The PDK used here is ASAP7 with modified .lib files: the timing, capacitance and power values were changed, while the .lef, .gds and wire RC files are unchanged. All results below are for the modified .lib, and differ from what the original PDK gives.

===== src/rtl/store_buffer.sv =====
// store_buffer: write buffer between the store unit and data memory.
// Accepts one store per cycle, aligns data to byte lanes, builds byte enables,
// and queues entries in a small FIFO that drains to memory over req/ack.
// A word-granular hazard flag tells the load path an overlapping store is pending.
module store_buffer #(
    parameter int DATA_W = 32,
    parameter int DEPTH  = 4
) (
    input  logic                       clk,
    input  logic                       rst_n,
    input  logic                       st_valid_i,
    input  logic [DATA_W-1:0]          st_addr_i,
    input  logic [DATA_W-1:0]          st_data_i,
    input  logic [2:0]                 st_funct3_i,
    output logic                       st_ready_o,
    output logic                       st_err_o,
    input  logic [DATA_W-1:0]          ld_addr_i,
    output logic                       ld_hazard_o,
    output logic                       mem_req_o,
    output logic [DATA_W-1:0]          mem_addr_o,
    output logic [DATA_W-1:0]          mem_wdata_o,
    output logic [3:0]                 mem_be_o,
    input  logic                       mem_ack_i,
    output logic [$clog2(DEPTH):0]     count_o,
    output logic                       empty_o
);

    localparam int PW = $clog2(DEPTH);
    localparam int CW = PW + 1;
    localparam int AW = DATA_W - 2;

    localparam logic [2:0] F3_SB = 3'b000;
    localparam logic [2:0] F3_SH = 3'b001;
    localparam logic [2:0] F3_SW = 3'b010;

    localparam logic [CW-1:0] FULL_CNT = CW'(DEPTH);

    // A store is legal when funct3 names a supported width and the address
    // is naturally aligned for that width.
    function automatic logic align_legal(input logic [2:0] f3, input logic [1:0] a);
        logic ok;
        ok = 1'b0;
        case (f3)
            F3_SB:   ok = 1'b1;
            F3_SH:   ok = (a[0] == 1'b0);
            F3_SW:   ok = (a == 2'b00);
            default: ok = 1'b0;
        endcase
        return ok;
    endfunction

    // Byte enables for the lanes touched by the store.
    function automatic logic [3:0] align_be(input logic [2:0] f3, input logic [1:0] a);
        logic [3:0] be;
        be = 4'b0000;
        case (f3)
            F3_SB:   be = 4'b0001 << a;
            F3_SH:   be = a[1] ? 4'b1100 : 4'b0011;
            F3_SW:   be = 4'b1111;
            default: be = 4'b0000;
        endcase
        return be;
    endfunction

    // Replicate the significant part of tostore across all lanes so memory
    // can pick it up under any byte enable pattern.
    function automatic logic [DATA_W-1:0] align_data(input logic [2:0] f3,
                                                     input logic [DATA_W-1:0] d);
        logic [DATA_W-1:0] w;
        w = '0;
        case (f3)
            F3_SB:   w = {(DATA_W/8){d[7:0]}};
            F3_SH:   w = {(DATA_W/16){d[15:0]}};
            F3_SW:   w = d;
            default: w = '0;
        endcase
        return w;
    endfunction

    // FIFO storage and control state
    logic [AW-1:0]     addr_q  [DEPTH];
    logic [DATA_W-1:0] wdata_q [DEPTH];
    logic [3:0]        be_q    [DEPTH];
    logic [PW-1:0]     head_q, head_d;
    logic [PW-1:0]     tail_q, tail_d;
    logic [CW-1:0]     count_q, count_d;
    logic              st_err_q, st_err_d;

    logic              full;
    logic              legal;
    logic              push;
    logic              pop;
    logic [3:0]        new_be;
    logic [DATA_W-1:0] new_wdata;

    assign full      = (count_q == FULL_CNT);
    assign legal     = align_legal(st_funct3_i, st_addr_i[1:0]);
    assign new_be    = align_be(st_funct3_i, st_addr_i[1:0]);
    assign new_wdata = align_data(st_funct3_i, st_data_i);

    // ready depends on the registered count only, so an ack never opens a
    // slot in the same cycle and there is no ack-to-ready path
    assign push = st_valid_i && !full && legal;
    assign pop  = (count_q != '0) && mem_ack_i;

    // Next-state for pointers, occupancy and the reject pulse
    always_comb begin
        head_d   = head_q;
        tail_d   = tail_q;
        count_d  = count_q;
        st_err_d = st_valid_i && !legal;
        if (push) begin
            tail_d = tail_q + PW'(1);
        end
        if (pop) begin
            head_d = head_q + PW'(1);
        end
        count_d = count_q + CW'(push) - CW'(pop);
    end

    // Control registers; async clear drops mem_req without waiting for a clock
    always_ff @(posedge clk or negedge rst_n) begin
        if (!rst_n) begin
            head_q   <= '0;
            tail_q   <= '0;
            count_q  <= '0;
            st_err_q <= 1'b0;
        end else begin
            head_q   <= head_d;
            tail_q   <= tail_d;
            count_q  <= count_d;
            st_err_q <= st_err_d;
        end
    end

    // Entry storage: written at the tail on push, cleared on reset
    always_ff @(posedge clk or negedge rst_n) begin
        if (!rst_n) begin
            for (int i = 0; i < DEPTH; i++) begin
                addr_q[i]  <= '0;
                wdata_q[i] <= '0;
                be_q[i]    <= '0;
            end
        end else if (push) begin
            addr_q[tail_q]  <= st_addr_i[DATA_W-1:2];
            wdata_q[tail_q] <= new_wdata;
            be_q[tail_q]    <= new_be;
        end
    end

    // Word-granular hazard over occupied entries; an entry is occupied when
    // its distance from head (mod DEPTH) is below count
    logic [PW-1:0] offs;
    logic          hazard;
    always_comb begin
        hazard = 1'b0;
        offs   = '0;
        for (int i = 0; i < DEPTH; i++) begin
            offs = PW'(i) - head_q;
            if (({1'b0, offs} < count_q) && (addr_q[i] == ld_addr_i[DATA_W-1:2])) begin
                hazard = 1'b1;
            end
        end
    end

    assign ld_hazard_o = hazard;
    assign st_ready_o  = !full;
    assign st_err_o    = st_err_q;
    assign mem_req_o   = (count_q != '0);
    assign mem_addr_o  = {addr_q[head_q], 2'b00};
    assign mem_wdata_o = wdata_q[head_q];
    assign mem_be_o    = be_q[head_q];
    assign count_o     = count_q;
    assign empty_o     = (count_q == '0);

endmodule


===== config.mk =====
export PLATFORM = asap7
export DESIGN_NAME = store_buffer
export DESIGN_NICKNAME = d
export VERILOG_FILES = /design/src/rtl/store_buffer.sv
export SDC_FILE = /design/constraint.sdc
export NUM_CORES = 1
export LEC_CHECK = 0
export BUFFER_PORTS_ARGS = -buffer_cell BUFx2_ASAP7_75t_R
export CORE_MARGIN = 1
export CORE_UTILIZATION = 50
export CORNER = TC
export DETAILED_ROUTE_END_ITERATION = 12
export GPL_TIMING_DRIVEN = 1
export PLACE_DENSITY = 0.71
export REMOVE_ABC_BUFFERS = 1
export SYNTH_ARGS = -nofsm -noshare
export SYNTH_HDL_FRONTEND = slang
export SYNTH_SLANG_ARGS = --single-unit
export TC_NLDM_LIB_FILES = /design/modified/asap7sc7p5t_AO_RVT_TT_nldm_211120.lib /design/modified/asap7sc7p5t_INVBUF_RVT_TT_nldm_220122.lib /design/modified/asap7sc7p5t_OA_RVT_TT_nldm_211120.lib /design/modified/asap7sc7p5t_SIMPLE_RVT_TT_nldm_211120.lib /design/modified/asap7sc7p5t_SEQ_RVT_TT_nldm_220123.lib

===== constraint.sdc =====
# times in ps, capacitances in fF
create_clock -name clk -period 317 [get_ports clk]
set_input_delay 31.7 -clock clk [delete_from_list [all_inputs] [get_ports clk]]
set_output_delay 31.7 -clock clk [all_outputs]
set_load 2 [all_outputs]

===== asap7_excerpts/config.mk =====
# Excerpt of asap7/config.mk
# The design's config.mk overrides what is set with ?=.
export DONT_USE_CELLS          = *x1p*_ASAP7* *xp*_ASAP7*
export DONT_USE_CELLS          += SDF* ICG*
export IO_PLACER_H             ?= M4
export IO_PLACER_V             ?= M5
export PLACE_DENSITY ?= 0.60
export MIN_ROUTING_LAYER       ?= M2
export MIN_CLK_ROUTING_LAYER   ?= M4
export MAX_ROUTING_LAYER       ?= M7

===== asap7_excerpts/tech.lef =====
# Excerpt of asap7/lef/asap7_tech_1x_201209.lef
LAYER M1
  TYPE ROUTING ;
  DIRECTION VERTICAL ;
  PITCH 0.036 ;
  WIDTH 0.018 ;
END M1
LAYER M2
  TYPE ROUTING ;
  DIRECTION HORIZONTAL ;
  WIDTH 0.018 ;
  PITCH 0.045 0.036 ;
END M2
LAYER M3
  TYPE ROUTING ;
  DIRECTION VERTICAL ;
  PITCH 0.036 ;
  WIDTH 0.018 ;
END M3
LAYER M4
  TYPE ROUTING ;
  DIRECTION HORIZONTAL ;
  PITCH 0.048 ;
  WIDTH 0.024 ;
END M4
LAYER M5
  TYPE ROUTING ;
  DIRECTION VERTICAL ;
  PITCH 0.048 ;
  WIDTH 0.024 ;
END M5
LAYER M6
  TYPE ROUTING ;
  DIRECTION HORIZONTAL ;
  PITCH 0.064 ;
  WIDTH 0.032 ;
END M6
LAYER M7
  TYPE ROUTING ;
  DIRECTION VERTICAL ;
  PITCH 0.064 ;
  WIDTH 0.032 ;
  TYPE ROUTING ;
  DIRECTION VERTICAL ;
END M7
# Excerpt of asap7/lef/asap7sc7p5t_28_R_1x_220121a.lef
SITE asap7sc7p5t
  CLASS CORE ;
  SIZE 0.054 BY 0.270 ;
END asap7sc7p5t

===== asap7_excerpts/setRC.tcl =====
# Excerpt of asap7/setRC.tcl
# Resistance in kohm and capacitance in fF, per um of wire. Final timing uses extracted values instead.
set_layer_rc -layer M2 -resistance 4.62311E-02 -capacitance 1.84542E-01
set_layer_rc -layer M3 -resistance 3.63251E-02 -capacitance 1.53955E-01
set_layer_rc -layer M4 -resistance 2.03083E-02 -capacitance 1.89434E-01
set_layer_rc -layer M5 -resistance 1.93005E-02 -capacitance 1.71593E-01
set_layer_rc -layer M6 -resistance 1.18619E-02 -capacitance 1.76146E-01
set_layer_rc -layer M7 -resistance 1.25311E-02 -capacitance 1.47030E-01
set_wire_rc -signal -resistance 3.23151E-02 -capacitance 1.73323E-01
set_wire_rc -clock -resistance 5.13971E-02 -capacitance 1.44549E-01

===== asap7_excerpts/modified/cells.lib =====
/* modified .lib: these are not the original PDK's values */
/* An excerpt, not the whole library; the values are the modified ones that the flow read. It holds,
   for a selection of cell families, the type with the most total area after synthesis of run 1.
   Some cells of the worst setup path after layout of run 1 are included. Delay tables are given for
   some arcs of that path, cut to the rows and columns near its slews and loads. Where several
   tables fit an arc's edges, the slowest sets its delay; tables that set no delay on this path are
   left out. The other tables are samples, cut to their first index points. Units and nominal
   conditions, the same in each file, are given once. Everything else is left out. */
/* /design/modified/asap7sc7p5t_AO_RVT_TT_nldm_211120.lib (modified) */
library (asap7sc7p5t_AO_RVT_TT_nldm_211120) {
  delay_model : table_lookup;
  capacitive_load_unit (1,ff);
  leakage_power_unit : "1pW";
  time_unit : "1ps";
  voltage_unit : "1V";
  input_threshold_pct_fall : 50;
  input_threshold_pct_rise : 50;
  nom_voltage : 0.7;
  output_threshold_pct_fall : 50;
  output_threshold_pct_rise : 50;
  slew_lower_threshold_pct_fall : 10;
  slew_lower_threshold_pct_rise : 10;
  slew_upper_threshold_pct_fall : 90;
  slew_upper_threshold_pct_rise : 90;
  lu_table_template (delay_template_7x7_x1) {
    variable_1 : input_net_transition;
    variable_2 : total_output_net_capacitance;
  }
  power_lut_template (power_template_7x7_x1) {
    variable_1 : input_transition_time;
    variable_2 : total_output_net_capacitance;
  }
  cell (AO21x1_ASAP7_75t_R) {
    area : 0.08748;
    leakage_power () {
      value : 168.653;
    }
    pin (Y) {
      direction : output;
      function : "(A1 * A2) + (B)";
      timing () {
        related_pin : "A1";
        timing_sense : positive_unate;
        timing_type : combinational;
        cell_rise (delay_template_7x7_x1) {
          index_1 ("5, 10");
          index_2 ("0.72, 1.44, 2.88");
          values ( \
            "12.9579, 15.5013, 20.1227", \
            "13.819, 16.361, 20.9783" \
          );
        }
      }
      internal_power () {
        related_pin : "B";
        when : "(!A1 * !A2)";
        rise_power (power_template_7x7_x1) {
          index_1 ("5, 10");
          index_2 ("0.72, 1.44");
          values ( \
            "0.130383, 0.135613", \
            "0.125016, 0.129951" \
          );
        }
      }
    }
    pin (A1) {
      direction : input;
      capacitance : 0.572706;
    }
    pin (A2) {
      direction : input;
      capacitance : 0.587121;
    }
    pin (B) {
      direction : input;
      capacitance : 0.587859;
    }
  }
}
/* /design/modified/asap7sc7p5t_INVBUF_RVT_TT_nldm_220122.lib (modified) */
library (asap7sc7p5t_INVBUF_RVT_TT_nldm_211120) {
  lu_table_template (delay_template_7x7_x1) {
    variable_1 : input_net_transition;
    variable_2 : total_output_net_capacitance;
  }
  cell (BUFx2_ASAP7_75t_R) {
    area : 0.0729;
    leakage_power () {
      value : 203.275;
    }
    pin (Y) {
      direction : output;
      function : "A";
    }
    pin (A) {
      direction : input;
      capacitance : 0.470166;
    }
  }
  cell (BUFx3_ASAP7_75t_R) {
    area : 0.08748;
    pin (Y) {
      direction : output;
      function : "A";
      timing () {
        related_pin : "A";
        timing_sense : positive_unate;
        timing_type : combinational;
        cell_rise (delay_template_7x7_x1) {
          index_1 ("5, 10, 20");
          index_2 ("1.44, 2.88, 5.76");
          values ( \
            "14.5691, 16.8558, 20.8661", \
            "16.2526, 18.5279, 22.5357", \
            "19.3793, 21.6321, 25.6129" \
          );
        }
      }
    }
    pin (A) {
      direction : input;
      capacitance : 0.554039;
    }
  }
  cell (INVx1_ASAP7_75t_R) {
    area : 0.04374;
    leakage_power () {
      value : 61.3906;
    }
    pin (Y) {
      direction : output;
      function : "!A";
      timing () {
        related_pin : "A";
        timing_sense : negative_unate;
        timing_type : combinational;
        cell_rise (delay_template_7x7_x1) {
          index_1 ("5, 10, 20");
          index_2 ("0.72, 1.44");
          values ( \
            "5.24943, 7.47935", \
            "6.61151, 8.82808", \
            "8.81083, 11.6041" \
          );
        }
      }
    }
    pin (A) {
      direction : input;
      capacitance : 0.644725;
    }
  }
}
/* /design/modified/asap7sc7p5t_OA_RVT_TT_nldm_211120.lib (modified) */
library (asap7sc7p5t_OA_RVT_TT_nldm_211120) {
  lu_table_template (delay_template_7x7_x1) {
    variable_1 : input_net_transition;
    variable_2 : total_output_net_capacitance;
  }
  cell (OA211x2_ASAP7_75t_R) {
    area : 0.11664;
    leakage_power () {
      value : 324.814;
    }
    pin (Y) {
      direction : output;
      function : "(A1 * B * C) + (A2 * B * C)";
      timing () {
        related_pin : "A1";
        timing_sense : positive_unate;
        timing_type : combinational;
        cell_rise (delay_template_7x7_x1) {
          index_1 ("5, 10");
          index_2 ("1.44, 2.88");
          values ( \
            "14.3271, 16.6071", \
            "15.0944, 17.3774" \
          );
        }
      }
    }
    pin (A1) {
      direction : input;
      capacitance : 0.551544;
    }
    pin (A2) {
      direction : input;
      capacitance : 0.584106;
    }
    pin (B) {
      direction : input;
      capacitance : 0.445008;
    }
    pin (C) {
      direction : input;
      capacitance : 0.457033;
    }
  }
}
/* /design/modified/asap7sc7p5t_SIMPLE_RVT_TT_nldm_211120.lib (modified) */
library (asap7sc7p5t_SIMPLE_RVT_TT_nldm_211120) {
  lu_table_template (delay_template_7x7_x1) {
    variable_1 : input_net_transition;
    variable_2 : total_output_net_capacitance;
  }
  power_lut_template (power_template_7x7_x1) {
    variable_1 : input_transition_time;
    variable_2 : total_output_net_capacitance;
  }
  cell (AND4x1_ASAP7_75t_R) {
    area : 0.10206;
    leakage_power () {
      value : 195.311;
    }
    pin (Y) {
      direction : output;
      function : "(A * B * C * D)";
      timing () {
        related_pin : "B";
        timing_sense : positive_unate;
        timing_type : combinational;
        cell_rise (delay_template_7x7_x1) {
          index_1 ("5, 10, 20");
          index_2 ("1.44, 2.88");
          values ( \
            "30.8899, 37.5874", \
            "31.8906, 38.5932", \
            "33.9753, 40.6682" \
          );
        }
      }
    }
    pin (A) {
      direction : input;
      capacitance : 0.648136;
    }
    pin (B) {
      direction : input;
      capacitance : 0.602248;
    }
    pin (C) {
      direction : input;
      capacitance : 0.598741;
    }
    pin (D) {
      direction : input;
      capacitance : 0.618879;
    }
  }
  cell (FAx1_ASAP7_75t_R) {
    area : 0.20412;
    leakage_power () {
      value : 364.965;
    }
    pin (CON) {
      direction : output;
      function : "(!A * !B) + (!A * !CI) + (!B * !CI)";
      timing () {
        related_pin : "A";
        timing_sense : negative_unate;
        timing_type : combinational;
        cell_rise (delay_template_7x7_x1) {
          index_1 ("5, 10, 20");
          index_2 ("0.72, 1.44");
          values ( \
            "16.1263, 20.8569", \
            "17.4696, 22.2453", \
            "19.8732, 24.6429" \
          );
        }
      }
    }
    pin (SN) {
      direction : output;
      function : "(A * B * !CI) + (A * !B * CI) + (!A * B * CI) + (!A * !B * !CI)";
    }
    pin (A) {
      direction : input;
      capacitance : 1.90004;
    }
    pin (B) {
      direction : input;
      capacitance : 2.07658;
    }
    pin (CI) {
      direction : input;
      capacitance : 1.55424;
    }
  }
  cell (NAND2x1_ASAP7_75t_R) {
    area : 0.08748;
    leakage_power () {
      value : 167.873;
    }
    pin (Y) {
      direction : output;
      function : "(!A) + (!B)";
      timing () {
        related_pin : "A";
        timing_sense : negative_unate;
        timing_type : combinational;
        cell_rise (delay_template_7x7_x1) {
          index_1 ("5, 10, 20");
          index_2 ("0.72, 1.44");
          values ( \
            "7.05643, 9.07208", \
            "8.2229, 10.3047", \
            "10.7105, 12.7531" \
          );
        }
      }
    }
    pin (A) {
      direction : input;
      capacitance : 0.910968;
    }
    pin (B) {
      direction : input;
      capacitance : 0.911105;
    }
  }
  cell (NOR2x1_ASAP7_75t_R) {
    area : 0.08748;
    leakage_power () {
      value : 157.561;
    }
    pin (Y) {
      direction : output;
      function : "(!A * !B)";
      timing () {
        related_pin : "A";
        timing_sense : negative_unate;
        timing_type : combinational;
        cell_rise (delay_template_7x7_x1) {
          index_1 ("5, 10");
          index_2 ("0.72, 1.44");
          values ( \
            "9.59102, 12.4904", \
            "11.1448, 14.0671" \
          );
        }
      }
      internal_power () {
        related_pin : "B";
        rise_power (power_template_7x7_x1) {
          index_1 ("5, 10");
          index_2 ("0.72, 1.44");
          values ( \
            "0.241766, 0.246504", \
            "0.234101, 0.241392" \
          );
        }
      }
    }
    pin (A) {
      direction : input;
      capacitance : 1.09148;
    }
    pin (B) {
      direction : input;
      capacitance : 1.10873;
    }
  }
  cell (OR2x2_ASAP7_75t_R) {
    area : 0.08748;
    leakage_power () {
      value : 327.405;
    }
    pin (Y) {
      direction : output;
      function : "(A) + (B)";
    }
    pin (A) {
      direction : input;
      capacitance : 0.385105;
    }
    pin (B) {
      direction : input;
      capacitance : 0.395781;
    }
  }
  cell (OR4x1_ASAP7_75t_R) {
    area : 0.10206;
    pin (Y) {
      direction : output;
      function : "(A) + (B) + (C) + (D)";
      timing () {
        related_pin : "B";
        timing_sense : positive_unate;
        timing_type : combinational;
        cell_rise (delay_template_7x7_x1) {
          index_1 ("5, 10, 20");
          index_2 ("0.72, 1.44, 2.88");
          values ( \
            "8.25227, 10.0649, 13.5091", \
            "9.28914, 11.0985, 14.543", \
            "11.1088, 12.9234, 16.3786" \
          );
        }
      }
    }
    pin (A) {
      direction : input;
      capacitance : 0.453093;
    }
    pin (B) {
      direction : input;
      capacitance : 0.41941;
    }
    pin (C) {
      direction : input;
      capacitance : 0.416311;
    }
    pin (D) {
      direction : input;
      capacitance : 0.431096;
    }
  }
  cell (TIEHIx1_ASAP7_75t_R) {
    area : 0.04374;
    leakage_power () {
      value : 1.31525;
    }
    pin (H) {
      direction : output;
      function : "1";
    }
  }
  cell (XOR2x2_ASAP7_75t_R) {
    area : 0.16038;
    leakage_power () {
      value : 433.124;
    }
    pin (Y) {
      direction : output;
      function : "(A * !B) + (!A * B)";
      timing () {
        related_pin : "A";
        timing_sense : negative_unate;
        timing_type : combinational;
        when : "B";
        cell_rise (delay_template_7x7_x1) {
          index_1 ("10, 20, 40");
          index_2 ("1.44, 2.88");
          values ( \
            "19.9409, 22.1858", \
            "21.8619, 24.0829", \
            "24.9189, 27.1621" \
          );
        }
      }
    }
    pin (A) {
      direction : input;
      capacitance : 0.79192;
    }
    pin (B) {
      direction : input;
      capacitance : 0.835947;
    }
  }
}
/* /design/modified/asap7sc7p5t_SEQ_RVT_TT_nldm_220123.lib (modified) */
library (asap7sc7p5t_SEQ_RVT_TT_nldm_220123) {
  lu_table_template (delay_template_7x7) {
    variable_1 : input_net_transition;
    variable_2 : total_output_net_capacitance;
  }
  power_lut_template (passive_power_template_7x1) {
    variable_1 : input_transition_time;
  }
  cell (DFFASRHQNx1_ASAP7_75t_R) {
    area : 0.37908;
    leakage_power () {
      value : 383.778;
    }
    pin (QN) {
      direction : output;
      function : "IQN";
      timing () {
        related_pin : "CLK";
        timing_sense : non_unate;
        timing_type : rising_edge;
        cell_fall (delay_template_7x7) {
          index_1 ("5, 10, 20, 40");
          index_2 ("1.44, 2.88, 5.76");
          values ( \
            "46.5064, 53.7729, 64.5162", \
            "47.8863, 55.1563, 65.8996", \
            "50.5735, 57.845, 68.5902", \
            "55.1055, 62.3791, 73.1275" \
          );
        }
      }
    }
    pin (CLK) {
      direction : input;
      capacitance : 0.453641;
      internal_power () {
        when : "(!D * !RESETN * !SETN * !QN)";
        rise_power (passive_power_template_7x1) {
          index_1 ("5, 10");
          values ( \
            "0.352458, 0.348623" \
          );
        }
      }
    }
    pin (D) {
      direction : input;
      capacitance : 0.550445;
    }
    pin (RESETN) {
      direction : input;
      capacitance : 0.724994;
    }
    pin (SETN) {
      direction : input;
      capacitance : 1.05786;
    }
    ff (IQN,IQNN) {
      clear : "!SETN";
      clocked_on : "CLK";
      next_state : "!D";
      preset : "!RESETN";
    }
  }
}

The following results are with the modified .lib, not the original.
* Word-level counts from Yosys, hierarchy flattened
Cells that the tools add are included.
Operators by class: add/subtract/negate cells 8, multiply operators 0, div/mod/pow operators 0, $lt $le $gt $ge 7, eq/ne operators 7, shifts and indexed selects 1, multiplexer cells 26, bitwise gates (word level) 3, reduce and logical (&&, ||, !) cells 15
Operator list (count):
- bitwise mux 128 bit | 1
- bitwise mux 120 bit | 1
- == test 30 bit | 4
- 2-to-1 mux 32 bit | 3
- case mux 32 bit (3 select lines) | 1
- 2-to-1 mux 30 bit | 3
- binary-select mux 32 bit (select 2 bit) | 1
- demux 32 bit (select 2 bit) | 1
- binary-select mux 30 bit (select 2 bit) | 1
- demux 30 bit (select 2 bit) | 1
- bitwise mux 16 bit | 1
- 2-to-1 mux 4 bit | 4
- less-than comparator 2 x 3 -> 1 bit | 4
- case mux 4 bit (3 select lines) | 1
- logical AND 1 bit | 9
- binary-select mux 4 bit (select 2 bit) | 1
- demux 4 bit (select 2 bit) | 1
- greater-or-equal comparator 3 bit (second input constant) | 2
- zero test 3 bit | 2
- NOT 2 -> 3 bit | 2
- adder 2 x 1 -> 2 bit (second input constant) | 2
- 2-to-1 mux 1 bit | 4
- << shifter 1 x 2 -> 4 bit (first input constant) | 1
- subtractor 1 x 2 -> 2 bit (first input constant) | 2
- 12 further kinds | 14
Word-level totals: register bits after elaboration 272, latch bits 0, RAM bits 0, bits in read-only memories 0, input port bits 103, output and inout port bits 76, word-level logic and storage cells 83, memories kept 0

* Logic depth before layout (Yosys ltp)
Gate-level depths: netlist of run 1.
depth after elaboration 7, gate-level depth with buffers 9, gate-level depth less buffers 8

* Least setup slack after synthesis of run 1
OpenSTA, ideal clock, no wires.
path type register -> register, start reg count_q[1] (netlist: count_o[1]), end reg count_q[2] (netlist: count_o[2]), setup time 14.6 ps, arrival 257.3 ps, data required time 302.4 ps, path slack 45.0 ps, stages on the path, launching flop included 10, path buffers 1, period minus slack after synthesis 272.0 ps, path through DFFASRHQNx1 > BUFx2 > AND3x1 > INVx1 > AND2x2 > XNOR2x2 > NOR2x1 > FAx1 > XNOR2x2 > XNOR2x2
On the way: elaborated cells between the ends (all ways) 8, those cells by class add/sub: 2; eq/ne: 1; reduce/logical: 5
RTL lines:
- start, declared | line 86 | logic [CW-1:0] count_q, count_d;
- start signal, assigned | line 131 | count_q <= count_d;
- nonzero test 3 bit
- via mem_req_o | line 19 | output logic mem_req_o,
- logical AND 1 bit | line 104 | assign pop = (count_q != '0) && mem_ack_i;
- subtractor 3 x 1 -> 3 bit | line 118 | count_d = count_q + CW'(push) - CW'(pop);
- via count_d[2] | line 86
The timed path passes the listed nets, and every way through them passes these cells. A chain may end at the register's enable or synchronous reset.

* Worst setup path after layout of run 1
start reg addr_q[96] (netlist bit), end out ld_hazard_o
On the way: word-level cells in the longest chain between the ends 6
RTL lines:
- start, declared | line 81 | logic [AW-1:0] addr_q [DEPTH];
- start signal, assigned by index | line 145 | addr_q[tail_q] <= st_addr_i[DATA_W-1:2];
- == test 30 bit | line 160 | if (({1'b0, offs} < count_q) && (addr_q[i] == ld_addr_i[DATA_W-1:2])) begin
- logical AND 1 bit | line 160
- 2-to-1 mux 1 bit (4 in a row) | line 160
- end, declared | line 18 | output logic ld_hazard_o,
No other way between the ends.

* Cells and area after synthesis of run 1, for the excerpt's cell types
Cells by type:
- DFFASRHQNx1 | count 272, area of all instances 103.110 sq um
- AO21x1 | count 341, area of all instances 29.831 sq um
- NOR2x1 | count 267, area of all instances 23.357 sq um
- XOR2x2 | count 98, area of all instances 15.717 sq um
- OA211x2 | count 76, area of all instances 8.865 sq um
- NAND2x1 | count 84, area of all instances 7.348 sq um
- OR2x2 | count 73, area of all instances 6.386 sq um
- BUFx2 | count 74, area of all instances 5.395 sq um
- INVx1 | count 84, area of all instances 3.674 sq um
- AND4x1 | count 32, area of all instances 3.266 sq um
- BUFx3 | count 37, area of all instances 3.237 sq um
- FAx1 | count 1, area of all instances 0.204 sq um
- OR4x1 | count 2, area of all instances 0.204 sq um
- TIEHIx1 | count 1, area of all instances 0.044 sq um
- types not in the excerpt (17) | count 182, area of all instances 22.234 sq um
- all cells | count 1624, area of all instances 232.872 sq um

* Cell delays on the worst setup path of the routed design of run 1
With extracted wires. A load is pins plus wire; the timer also models wire resistance, so a delay can differ from the table's value at that load.
Launch: path type register -> output, clock arrival at the launching flip-flop 80.2 ps
Arc by arc:
- DFFASRHQNx1 | arc CLK -> QN, transitions rise -> fall, wire delay to the input 0.0 ps, slew at the input 14.9 ps, fanout 2, output load 2.15 fF, cell delay 52.7 ps, output arrival 132.9 ps
- XOR2x2 | arc A -> Y, transitions fall -> rise, wire delay to the input 0.3 ps, slew at the input 27.0 ps, fanout 1, output load 0.89 fF, cell delay 22.1 ps, output arrival 155.3 ps
- AND4x1 | arc B -> Y, transitions rise -> rise, wire delay to the input 0.1 ps, slew at the input 6.1 ps, fanout 1, output load 1.83 fF, cell delay 32.8 ps, output arrival 188.1 ps
- AND5x1 | arc B -> Y, transitions rise -> rise, wire delay to the input 0.4 ps, slew at the input 23.6 ps, fanout 1, output load 1.80 fF, cell delay 43.3 ps, output arrival 231.8 ps
- AND5x1 | arc A -> Y, transitions rise -> rise, wire delay to the input 0.4 ps, slew at the input 24.5 ps, fanout 1, output load 0.59 fF, cell delay 37.0 ps, output arrival 269.3 ps
- OR4x1 | arc B -> Y, transitions rise -> rise, wire delay to the input 0.0 ps, slew at the input 14.9 ps, fanout 1, output load 1.34 fF, cell delay 11.6 ps, output arrival 281.0 ps
- BUFx3 | arc A -> Y, transitions rise -> rise, wire delay to the input 0.2 ps, slew at the input 9.2 ps, fanout 1, output load 2.12 fF, cell delay 17.0 ps, output arrival 298.2 ps
At the end point: arrival 298.4 ps, data required time 285.3 ps, path slack -13.1 ps

The following results are with the modified .lib, not the original.
==> impl_summary.log, run 1 <==
[metrics] violated checks: slew limit, setup timing
[metrics] Max-slew headroom: -5.17%
[metrics] maximum number of pins on one net before global-route repair: 101
[metrics] # DRC: 0
[metrics] total congestion overflow: 0
[metrics] cell type with the largest total area after synthesis: DFFASRHQNx1_ASAP7_75t_R
[metrics] maxcap violations: 0
[metrics] starting density of the core: 50.7%
[metrics] sequential share of power: 40.9%
[metrics] Leakage: 0.296 µW
[metrics] Max VDD drop: 12,100 µV
[metrics] Clock Power Share: 9.0%
[metrics] upper clock frequency limit: 3030 MHz
[metrics] CTS root buf: BUFx8_ASAP7_75t_R
[metrics] floorplan die area: 556 µm²
[metrics] H-tree depth: 1
[metrics] sequential element share of the synthesized area: 44.3%
[metrics] core footprint: 460 µm²
[metrics] total area of sequential cells: 103 µm²
[metrics] unrepaired setup endpoints after global routing: true
[metrics] share of the cycle needed by the critical path after routing: 104%
[metrics] detailed-router iteration count before antenna repair: 4
[metrics] share of final-layout standard cells stronger than drive strength 1: 32.9%
[metrics] Num CTS Buffers: 18
[metrics] Distinct cells, synth: 31
[metrics] final critical path time including I/O delays and setup: 330 ps
[metrics] total routed wirelength: 5.73 mm
[metrics] clock network latency to the later pin of the worst-skew pair: 80 ps
[metrics] internal cell power: 4560 µW
[metrics] remaining antenna violation count: 0
[metrics] number of storage elements in the synthesis netlist: 272
[metrics] Sum Neg Setup Slack: -13.1 ps
[metrics] Final #Nets: 2,281
[metrics] number of rows created at floorplan: 79
[metrics] Synth Warn #: 1
[metrics] fraction of synthesized cell area taken by the top area cell type: 44.3%
[metrics] NetSw: 2450 µW
[metrics] hold crit path type: in2reg
[metrics] final standard cell area without fillers: 278 µm²
[metrics] Startpoint Class: register
[metrics] worst-margin pin slew: 337 ps
[metrics] setup slack at placement: 43.0 ps
[metrics] overall routing resource usage: 12.0%
[metrics] chip width: 23.6 µm
[metrics] count of buffers from port buffering: 174
[metrics] Max Clock Skew: 5.87 ps
[metrics] Mean Syn Cell Area: 0.143 µm²
[metrics] number of inserted diodes: 0
[metrics] Area Growth Syn to Fin: 19.4%
[metrics] routed via count divided by cell count: 7.32
[metrics] drt initial violations: 465
[metrics] final number of hold-violating endpoints: 0
[metrics] clock tree buffer depth: 3
[metrics] Reg2Reg Setup Slack: 35 ps
[metrics] CP Max Fanout: 2
[metrics] fin. max-slew vios: 27
[metrics] data required time of the critical path: 285 ps
[metrics] most frequent cells in the layout: 341 x AO21x1_ASAP7_75t_R, 278 x BUFx2_ASAP7_75t_R, 272 x DFFASRHQNx1_ASAP7_75t_R, 272 x TIEHIx1_ASAP7_75t_R, 267 x NOR2x1_ASAP7_75t_R
[metrics] result of the run: complete, but fails checks
[metrics] count of mapped cells out of synthesis: 1,624
[metrics] TritonCTS clock tree: built
[metrics] area of the multi-input gates: 114 µm²
[metrics] routability-driven placement congestion ratio: 0.603
[metrics] worst path arrival time: 298 ps
[metrics] vertical die dimension: 23.6 µm
[metrics] Pwr Density: 25,200 nW/µm²
[metrics] number of setup violations in the final report: 1
[metrics] Via Count: 17,200
[metrics] CP endpoint kind: output pin
[metrics] routed length per instance: 2.44 µm
[metrics] most frequent standard cell in the layout excluding fill and tap cells: AO21x1_ASAP7_75t_R
[metrics] wire length of the first global-routing pass: 8.56 mm
[metrics] ranking of synthesized cells by area: DFFASRHQNx1_ASAP7_75t_R 44%, AO21x1_ASAP7_75t_R 13%, NOR2x1_ASAP7_75t_R 10%, XOR2x2_ASAP7_75t_R 6.7%, OA211x2_ASAP7_75t_R 3.8%
[metrics] async set-or-reset flop fraction in the synthesized netlist: 100%
[metrics] IO Pins: 179
[metrics] ys flop type: DFFASRHQNx1_ASAP7_75t_R
[metrics] Clk pin slew, worst setup/hold paths: 15 ps
[metrics] combinational share of power: 50.1%
[metrics] critical path type: reg2out
[metrics] filler instances: 2,432
[metrics] HPWL after detailed placement: 3.93 mm
[metrics] via count of the first global-routing pass: 15,300
[metrics] crit path setup slack, layout: -13.1 ps
[metrics] clock net sink count: 272
[metrics] instance area after placement: 258 µm²
[metrics] switching part of the total power: 35.0%
[metrics] combined area of all synthesized cells: 233 µm²
power by group through the flow:
stage               Sequential [µW]  Clock, µW  Combinational, µW
floorplan                      2940          0               2450
global placement               2920          0               3250
detailed placement             2930          0               3270
CTS                            2870        639               3410
global route                   2900        670               3670
finish                         2870        635               3510
final cells by class:
cell class / count / area share (%)
flip-flops and latches: 272 / 37.1
multi-input cells: 1141 / 41.1
inverters: 84 / 1.35
clock inverters: 6 / 0.142
clock buffers: 25 / 2.22
well taps: 158 / 1.66
tie cells: 274 / 4.31
repair buffers: 386 / 12.1
registers in the layout (all words and copies together), names as in the netlist:
signal	count
wdata_q	128
addr_q	120
be_q	16
count_o	3
head_q	2
tail_q	2
st_err_o	1
timing repair:
action	in CTS	in global routing
setup endpoints to repair	66	61
pin swaps	5	6
hold buffers	102	0
gates resized for setup	17	26
setup buffers	21	18
cloned	1	6
hold endpoints to repair	316	0
worst paths after layout:
check / cells past startpoint / to / from
hold reg to reg: 2 / addr_q[6] / addr_q[6]
min in group asynchronous: 3 / addr_q[3] / rst_n
setup reg to reg: 7 / wdata_q[14] / count_o[0]
hold / removal: 4 / head_q[1] / mem_ack_i
setup / recovery: 6 / ld_hazard_o / addr_q[96]
max in group asynchronous: 4 / addr_q[89] / rst_n
synthesized netlist by cell type, types with 7 or more instances:
cell and n:
AO21x1_ASAP7_75t_R 341, AND5x1_ASAP7_75t_R 7, AND4x1_ASAP7_75t_R 32, DFFASRHQNx1_ASAP7_75t_R 272, NOR2x1_ASAP7_75t_R 267, INVx1_ASAP7_75t_R 84, AO32x1_ASAP7_75t_R 16, OAI21x1_ASAP7_75t_R 67
AND2x2_ASAP7_75t_R 28, AO22x1_ASAP7_75t_R 8, BUFx12f_ASAP7_75t_R 9, BUFx2_ASAP7_75t_R 74, OR2x2_ASAP7_75t_R 73, XNOR2x2_ASAP7_75t_R 8, OA21x2_ASAP7_75t_R 13, NAND2x1_ASAP7_75t_R 84
OA211x2_ASAP7_75t_R 76, BUFx3_ASAP7_75t_R 37, XOR2x2_ASAP7_75t_R 98
per-layer routing:
layer  routed length, µm  GRT usage, %  share of wire (%)  vias to the layer above
M7                     0             0                  0                        -
M4                   706          2.49                 12                      109
M2                  1970          28.3                 34                     9534
M5                   139          1.85                2.4                        2
M6                     2             0              0.035                        0
M3                  2920          25.7                 51                     1266
M1                     -             -                  -                     6257
logic make-up (layout without fill, tap and decap cells):
family	Yosys count	in the layout	share of synthesized area, %
flip-flops	272	272	44.3
XOR/XNOR	106	106	7.30
adder cells (fa/ha/maj)	2	2	0.144
buffers and inverters	209	501	6.61
other	2	274	0.0376
AND/OR/NAND/NOR	500	500	19.1
AO/OA/AOI/OAI	533	533	22.5
worst max-delay path, stage by stage, from the launching register on:
cell and delay, ps:
DFFASRHQNx1_ASAP7_75t_R 53, XOR2x2_ASAP7_75t_R 22, AND4x1_ASAP7_75t_R 33, AND5x1_ASAP7_75t_R 43, AND5x1_ASAP7_75t_R 37, OR4x1_ASAP7_75t_R 12, BUFx3_ASAP7_75t_R 17
stage by stage:
step	hold WS, ps	total power [µW]	utilization (%)	cells
2_1_floorplan	14.8	5390	-	1771
3_3_place_gp	51.9	6170	56.1	2167
3_5_place_dp	51.2	6200	56.1	2167
4_1_cts	1.30	6920	59.8	2322
5_1_grt	0.185	7240	60.5	2346
6_report	3.49	7020	60.5	2346
(Power assumes the default switching activity.)
==> run 2: changes to the inputs <==
RECOVER_POWER = 50   (was not set)
TNS_END_PERCENT = 1   (was not set)
The following results are with the modified .lib, not the original.
==> run 2 against run 1 <==
Compared with the run above: the run still ends with slew limit, setup timing unresolved; clock-buffer cell count is the same; global-route usage shrank 0.069 points; register-to-register slack gained 4 ps; worst setup slack gained 0.19 ps; total power shrank 1.1%; flip-flop and latch count is the same; non-clock buffer count shrank 17; clock skew shrank 0.63 ps; combinational power shrank 2%; critical endpoint unchanged; largest cell class unchanged; largest power group unchanged.
==> impl_summary.log, run 2 (synthesis results as in run 1) <==
[metrics] clock tree buffer depth: 3
[metrics] maximum single-stage delay on the critical path: 51 ps
[metrics] number of placed instances with taps included: 2,167
[metrics] Via Count: 17,000
[metrics] overall routing resource usage: 11.9%
[metrics] TritonCTS clock tree: built
[metrics] registers with the highest flip-flop counts: wdata_q (128), addr_q (120), be_q (16)
[metrics] upper clock frequency limit: 3030 MHz
[metrics] total routed wirelength: 5.59 mm
[metrics] result of the run: complete, but fails checks
[metrics] clock network latency to the later pin of the worst-skew pair: 79 ps
[metrics] most frequent standard cell in the layout excluding fill and tap cells: AO21x1_ASAP7_75t_R
[metrics] Reg2Reg Setup Slack: 39 ps
[metrics] # DRC: 0
[metrics] remaining antenna violation count: 0
[metrics] worst-margin pin slew: 522 ps
[metrics] CTS root buf: BUFx8_ASAP7_75t_R
[metrics] M2 Wirelength: 1.96 mm
[metrics] chip width: 23.6 µm
[metrics] maxcap violations: 0
[metrics] final critical path time including I/O delays and setup: 330 ps
[metrics] share of the cycle needed by the critical path after routing: 104%
[metrics] floorplan die area: 556 µm²
[metrics] worst path arrival time: 298 ps
[metrics] Max-slew headroom: -63.1%
[metrics] hold crit path type: in2reg
[metrics] CP Max Fanout: 2
[metrics] routed length per instance: 2.40 µm
[metrics] sequence of cells on the critical path: XOR2x2, AND4x1, AND5x1, AND5x1, OR4x1, BUFx3
[metrics] Sum Neg Setup Slack: -112 ps
[metrics] most common cell type on the critical path: AND5x1_ASAP7_75t_R
[metrics] unrepaired setup endpoints after global routing: true
[metrics] core footprint: 460 µm²
[metrics] total M3 wirelength after detailed routing: 2.83 mm
[metrics] Final #Nets: 2,264
[metrics] starting density of the core: 50.7%
[metrics] end-of-flow core utilization: 59.9%
[metrics] violated checks: slew limit, setup timing
[metrics] Startpoint Class: register
[metrics] drt initial violations: 412
[metrics] total congestion overflow: 0
[metrics] HPWL after detailed placement: 3.93 mm
[metrics] data required time of the critical path: 285 ps
[metrics] Clk pin slew, worst setup/hold paths: 18 ps
[metrics] wire length of the first global-routing pass: 8.52 mm
[metrics] cell at the slowest stage of the critical path: DFFASRHQNx1_ASAP7_75t_R
[metrics] routed via count divided by cell count: 7.30
[metrics] final number of hold-violating endpoints: 0
[metrics] detailed-router iteration count before antenna repair: 4
[metrics] count of buffers from port buffering: 174
[metrics] M4 wire len: 647 µm
[metrics] H-tree depth: 1
[metrics] number of setup violations in the final report: 13
[metrics] register name with the most flops: wdata_q
[metrics] IO Pins: 179
[metrics] fin. max-slew vios: 101
[metrics] number of inserted diodes: 0
[metrics] Pwr Density: 25,200 nW/µm²
[metrics] routability-driven placement congestion ratio: 0.603
[metrics] Max Clock Skew: 5.25 ps
[metrics] maximum number of pins on one net before global-route repair: 101
[metrics] Max VDD drop: 12,700 µV
[metrics] setup slack at placement: 43.0 ps
[metrics] Leakage: 0.290 µW
[metrics] critical path type: reg2out
[metrics] Top delay family on crit path: simple AND/OR/NAND/NOR gates
[metrics] Num CTS Buffers: 18
[metrics] crit path setup slack, layout: -12.9 ps
[metrics] flip-flop count of the largest register, all copies and words added: 128
[metrics] Area Growth Syn to Fin: 18.2%
[metrics] most frequent cells in the layout: 341 x AO21x1_ASAP7_75t_R, 279 x BUFx2_ASAP7_75t_R, 272 x DFFASRHQNx1_ASAP7_75t_R, 272 x TIEHIx1_ASAP7_75t_R, 267 x NOR2x1_ASAP7_75t_R
[metrics] via count of the first global-routing pass: 15,300
[metrics] number of rows created at floorplan: 79
[metrics] Power, Total: 6940 µW
[metrics] clock net sink count: 272
[metrics] CP endpoint kind: output pin
[metrics] combined buffer and inverter count along the critical path: 1
[metrics] share of final-layout standard cells stronger than drive strength 1: 32.4%
[metrics] vertical die dimension: 23.6 µm
[metrics] final standard cell count with taps included and fillers excluded: 2,329
## run 2: cell count changes in the layout (fill, tap and decap cells not counted), sizes merged
cell  delta
BUF     -17
## run 2: power by group
| group | internal [µW] | switching [µW] |
|---|---|---|
| sequential | 2340 | 528 |
| combinational | 1900 | 1540 |
| clock | 280 | 353 |
## run 2: final timing paths
path | start | end | cells past startpoint
min in group asynchronous | rst_n | addr_q[3] | 3
hold reg to reg | addr_q[6] | addr_q[6] | 2
hold / removal | st_addr_i[8] | addr_q[6] | 4
setup / recovery | addr_q[115] | ld_hazard_o | 6
setup reg to reg | count_o[0] | wdata_q[14] | 7
max in group asynchronous | rst_n | addr_q[69] | 4
## run 2: cell type report
cell class | instances | area, µm²
Fill cell | 2442 | 184
Multi-Input combinational cell | 1141 | 114
Sequential cell | 272 | 103
Timing Repair Buffer | 369 | 30.8
Tie cell | 274 | 12.0
Clock buffer | 25 | 6.18
Tap cell | 158 | 4.61
Inverter | 84 | 3.76
Clock inverter | 6 | 0.394
## run 2: what timing repair did
action | 4_1_cts | 5_1_grt
setup buffers | 21 | 8
pin swaps | 5 | 6
setup endpoints to repair | 66 | 62
endpoints found under the hold margin | 316 | 0
hold buffers | 102 | 0
cloned | 0 | 0
gates resized for setup | 12 | 20
## run 2: worst register-to-register path: stages, from the launching register on
cell and delay [ps]:
DFFASRHQNx1_ASAP7_75t_R 68, NAND2x1_ASAP7_75t_R 20, OA21x2_ASAP7_75t_R 20, AND4x1_ASAP7_75t_R 38
BUFx6f_ASAP7_75t_R 27, BUFx6f_ASAP7_75t_R 35, NOR2x1_ASAP7_75t_R 44, AO21x1_ASAP7_75t_R 19
## run 2: through the flow
stage                     hold slack (ps)  instance area (µm²)
after floorplan                      14.8                  233
after global placement               51.9                  258
after detailed placement             51.2                  258
after CTS                            1.30                  274
after global routing                0.206                  275
final                                4.18                  275
## run 2: layer usage
metal  global-route usage (%)  vias to the layer above  share of wire (%)
M3                       25.5                     1194                 51
M5                       1.85                        2                2.5
M7                          0                        -                  0
M6                          0                        0              0.036
M2                       28.2                     9470                 35
M1                          -                     6223                  -
M4                       2.46                      113                 12
==> run 3: changes to the inputs <==
BUFFER_PORTS_ARGS = not set   (was -buffer_cell BUFx2_ASAP7_75t_R)
CAP_MARGIN = 40   (was not set)
CORE_ASPECT_RATIO = 1.5   (was not set)
DONT_BUFFER_PORTS = 1   (was not set)
PLACE_DENSITY = 0.68   (was 0.71)
The following results are with the modified .lib, not the original.
==> run 3 against run 2 <==
Compared with the run above: the run still ends with slew limit, setup timing unresolved; non-clock buffer count fell by 65; clock-buffer cell count decreased by 6; register-to-register slack got worse by 20 ps; utilization down 1.1 points; flip-flop and latch count stayed put; via count shrank 2.1%; maximum frequency increased by 0.18%; final area shrank 1.8%; clock power decreased by 3%; worst setup slack improved by 0.58 ps; hold slack worse by 1.3 ps; critical path type is now in2async.
==> impl_summary.log, run 3 (synthesis results as in run 1) <==
[metrics] unrepaired setup endpoints after global routing: true
[metrics] Worst R2R End: addr_q[111]
[metrics] number of placed instances with taps included: 2,018
[metrics] M4 Use GR: 3.40%
[metrics] M3 track utilization from global routing: 28.0%
[metrics] # DRC: 0
[metrics] crit path setup slack, layout: -12.3 ps
[metrics] count of buffers from port buffering: 0
[metrics] most frequent cells in the layout: 341 x AO21x1_ASAP7_75t_R, 272 x DFFASRHQNx1_ASAP7_75t_R, 272 x TIEHIx1_ASAP7_75t_R
[metrics] registers with the highest flip-flop counts: wdata_q (128), addr_q (120), be_q (16)
[metrics] flip-flop count of the largest register, all copies and words added: 128
[metrics] r2r startpoint: count_o[1]
[metrics] total congestion overflow: 0
[metrics] number of rows created at floorplan: 97
[metrics] clock network latency to the later pin of the worst-skew pair: 79 ps
[metrics] Leakage: 0.280 µW
[metrics] number of setup violations in the final report: 65
[metrics] worst path arrival time: 426 ps
[metrics] Max-slew headroom: -15.4%
[metrics] most frequent standard cell in the layout excluding fill and tap cells: AO21x1_ASAP7_75t_R
[metrics] Critical path destination: addr_q[85]
[metrics] Top delay family on crit path: buffers and inverters
[metrics] upper clock frequency limit: 3040 MHz
[metrics] global routing M2 resource utilization: 26.1%
[metrics] TritonCTS clock tree: built
[metrics] end-of-flow core utilization: 58.8%
[metrics] IO Pins: 179
[metrics] final standard cell area without fillers: 270 µm²
[metrics] cell at the slowest stage of the critical path: BUFx2_ASAP7_75t_R
[metrics] instance area after placement: 245 µm²
[metrics] final standard cell count with taps included and fillers excluded: 2,298
[metrics] Register-to-Register Path Depth: 9
[metrics] startpoint of the most critical setup path: rst_n
[metrics] floorplan die area: 558 µm²
[metrics] data required time of the critical path: 414 ps
[metrics] CTS root buf: BUFx8_ASAP7_75t_R
[metrics] detailed-router iteration count before antenna repair: 4
[metrics] hold crit path type: in2reg
[metrics] maxcap violations: 0
[metrics] busiest metal layer after global routing: M3
[metrics] violated checks: slew limit, setup timing
[metrics] remaining antenna violation count: 0
[metrics] H-tree depth: 1
[metrics] core footprint: 460 µm²
[metrics] maximum number of pins on one net before global-route repair: 273
[metrics] via count of the first global-routing pass: 15,400
[metrics] minimum hold slack: 2.89 ps
[metrics] share of the cycle needed by the critical path after routing: 104%
[metrics] vertical die dimension: 28.4 µm
[metrics] Final #Nets: 2,198
[metrics] drt initial violations: 343
[metrics] starting density of the core: 50.7%
[metrics] routed via count divided by cell count: 7.24
[metrics] total routed wirelength: 5.75 mm
[metrics] combined buffer and inverter count along the critical path: 5
[metrics] overall routing resource usage: 12.3%
[metrics] final critical path time including I/O delays and setup: 329 ps
[metrics] Num CTS Buffers: 17
[metrics] register name with the most flops: wdata_q
[metrics] clock tree buffer depth: 3
[metrics] wire length of the first global-routing pass: 8.66 mm
[metrics] final number of hold-violating endpoints: 0
[metrics] result of the run: complete, but fails checks
[metrics] share of final-layout standard cells stronger than drive strength 1: 30.2%
[metrics] number of inserted diodes: 0
[metrics] sequence of cells on the critical path: BUFx2, BUFx2, BUFx2, BUFx2, BUFx24
[metrics] Pwr Density: 25,000 nW/µm²
[metrics] chip width: 19.6 µm
[metrics] Area Growth Syn to Fin: 16.1%
[metrics] Via Count: 16,600
[metrics] routability-driven placement congestion ratio: 0.580
[metrics] Reg2Reg Setup Slack: 19 ps
[metrics] Max Clock Skew: 6.42 ps
[metrics] Clk pin slew, worst setup/hold paths: 16 ps
[metrics] Max VDD drop: 5850 µV
[metrics] Power, Total: 6770 µW
[metrics] most common cell type on the critical path: BUFx2_ASAP7_75t_R
[metrics] CP endpoint kind: async pin
[metrics] clock net sink count: 272
[metrics] worst-margin pin slew: 369 ps
[metrics] fin. max-slew vios: 147
[metrics] Startpoint Class: input pin
[metrics] CP Max Fanout: 139
[metrics] routed length per instance: 2.50 µm
[metrics] number of logic stages on the critical path including buffering: 5
[metrics] HPWL after detailed placement: 3.89 mm
[metrics] critical path type: in2async
[metrics] maximum single-stage delay on the critical path: 126 ps
[run 3: cell types whose count changed in the layout (fill, tap and decap cells not counted)]
cell / before / now
BUFx24_ASAP7_75t_R: 0 / 1
BUFx4_ASAP7_75t_R: 0 / 1
BUFx10_ASAP7_75t_R: 2 / 0
BUFx8_ASAP7_75t_R: 3 / 4
BUFx3_ASAP7_75t_R: 59 / 55
BUFx4f_ASAP7_75t_R: 4 / 2
INVx4_ASAP7_75t_R: 0 / 4
BUFx16f_ASAP7_75t_R: 16 / 14
BUFx12f_ASAP7_75t_R: 4 / 1
BUFx2_ASAP7_75t_R: 279 / 220
BUFx6f_ASAP7_75t_R: 27 / 25
[run 3: timing repair]
| action | CTS | global route |
|---|---|---|
| setup buffers | 21 | 11 |
| endpoints found under the hold margin | 543 | 111 |
| setup endpoints to repair | 26 | 6 |
| pin swaps | 2 | 9 |
| cloned | 0 | 0 |
| hold buffers | 212 | 5 |
| resized for setup | 1 | 6 |
[run 3: worst min-delay path, delay by kind of cell]
family	cells	cell delay, ps
AND/OR/NAND/NOR	1	16
buffers and inverters	1	16
XOR/XNOR	1	14
AO/OA/AOI/OAI	1	12
[run 3: how the worst min path moves through the flow]
| stage | from | endpoint | slack, ps | cells past startpoint |
|---|---|---|---|---|
| floorplan | rst_n | addr_q[0] | 15 | 0 |
| global placement | rst_n | wdata_q[17] | 22 | 0 |
| detailed placement | rst_n | wdata_q[17] | 22 | 0 |
| CTS | rst_n | wdata_q[17] | -66 | 0 |
| global route | st_addr_i[17] | addr_q[45] | 0.6 | 4 |
| finish | st_valid_i | tail_q[1] | 3 | 4 |
[run 3: area by class of cell]
type	count	area [µm²]
fillers	2406	189
multi-input cells	1141	114
flip-flops and latches	272	103
repair buffers	304	25.5
tie cells	274	12.0
well taps	194	5.66
clock buffers	19	5.21
inverters	84	3.72
clock inverters	10	0.787
[run 3: per-stage QoR]
stage	setup TNS, ps	setup slack (ps)
after floorplan	-141731	-713
after global placement	0	52.0
after detailed placement	0	49.9
after CTS	0	0.0695
after global routing	-3.82	-2.21
final	-539	-12.3
[run 3: per-layer routing]
metal / up-vias / wire length [µm]
M7: - / 5
M6: 4 / 0
M5: 4 / 124
M4: 120 / 681
M3: 1123 / 3080
M2: 9307 / 1860
M1: 6090 / -
[run 3: report_power, final]
| group | internal (µW) | switching (µW) |
|---|---|---|
| clock network | 250 | 363 |
| registers | 2340 | 519 |
| logic | 1780 | 1510 |
| total | 4370 | 2390 |
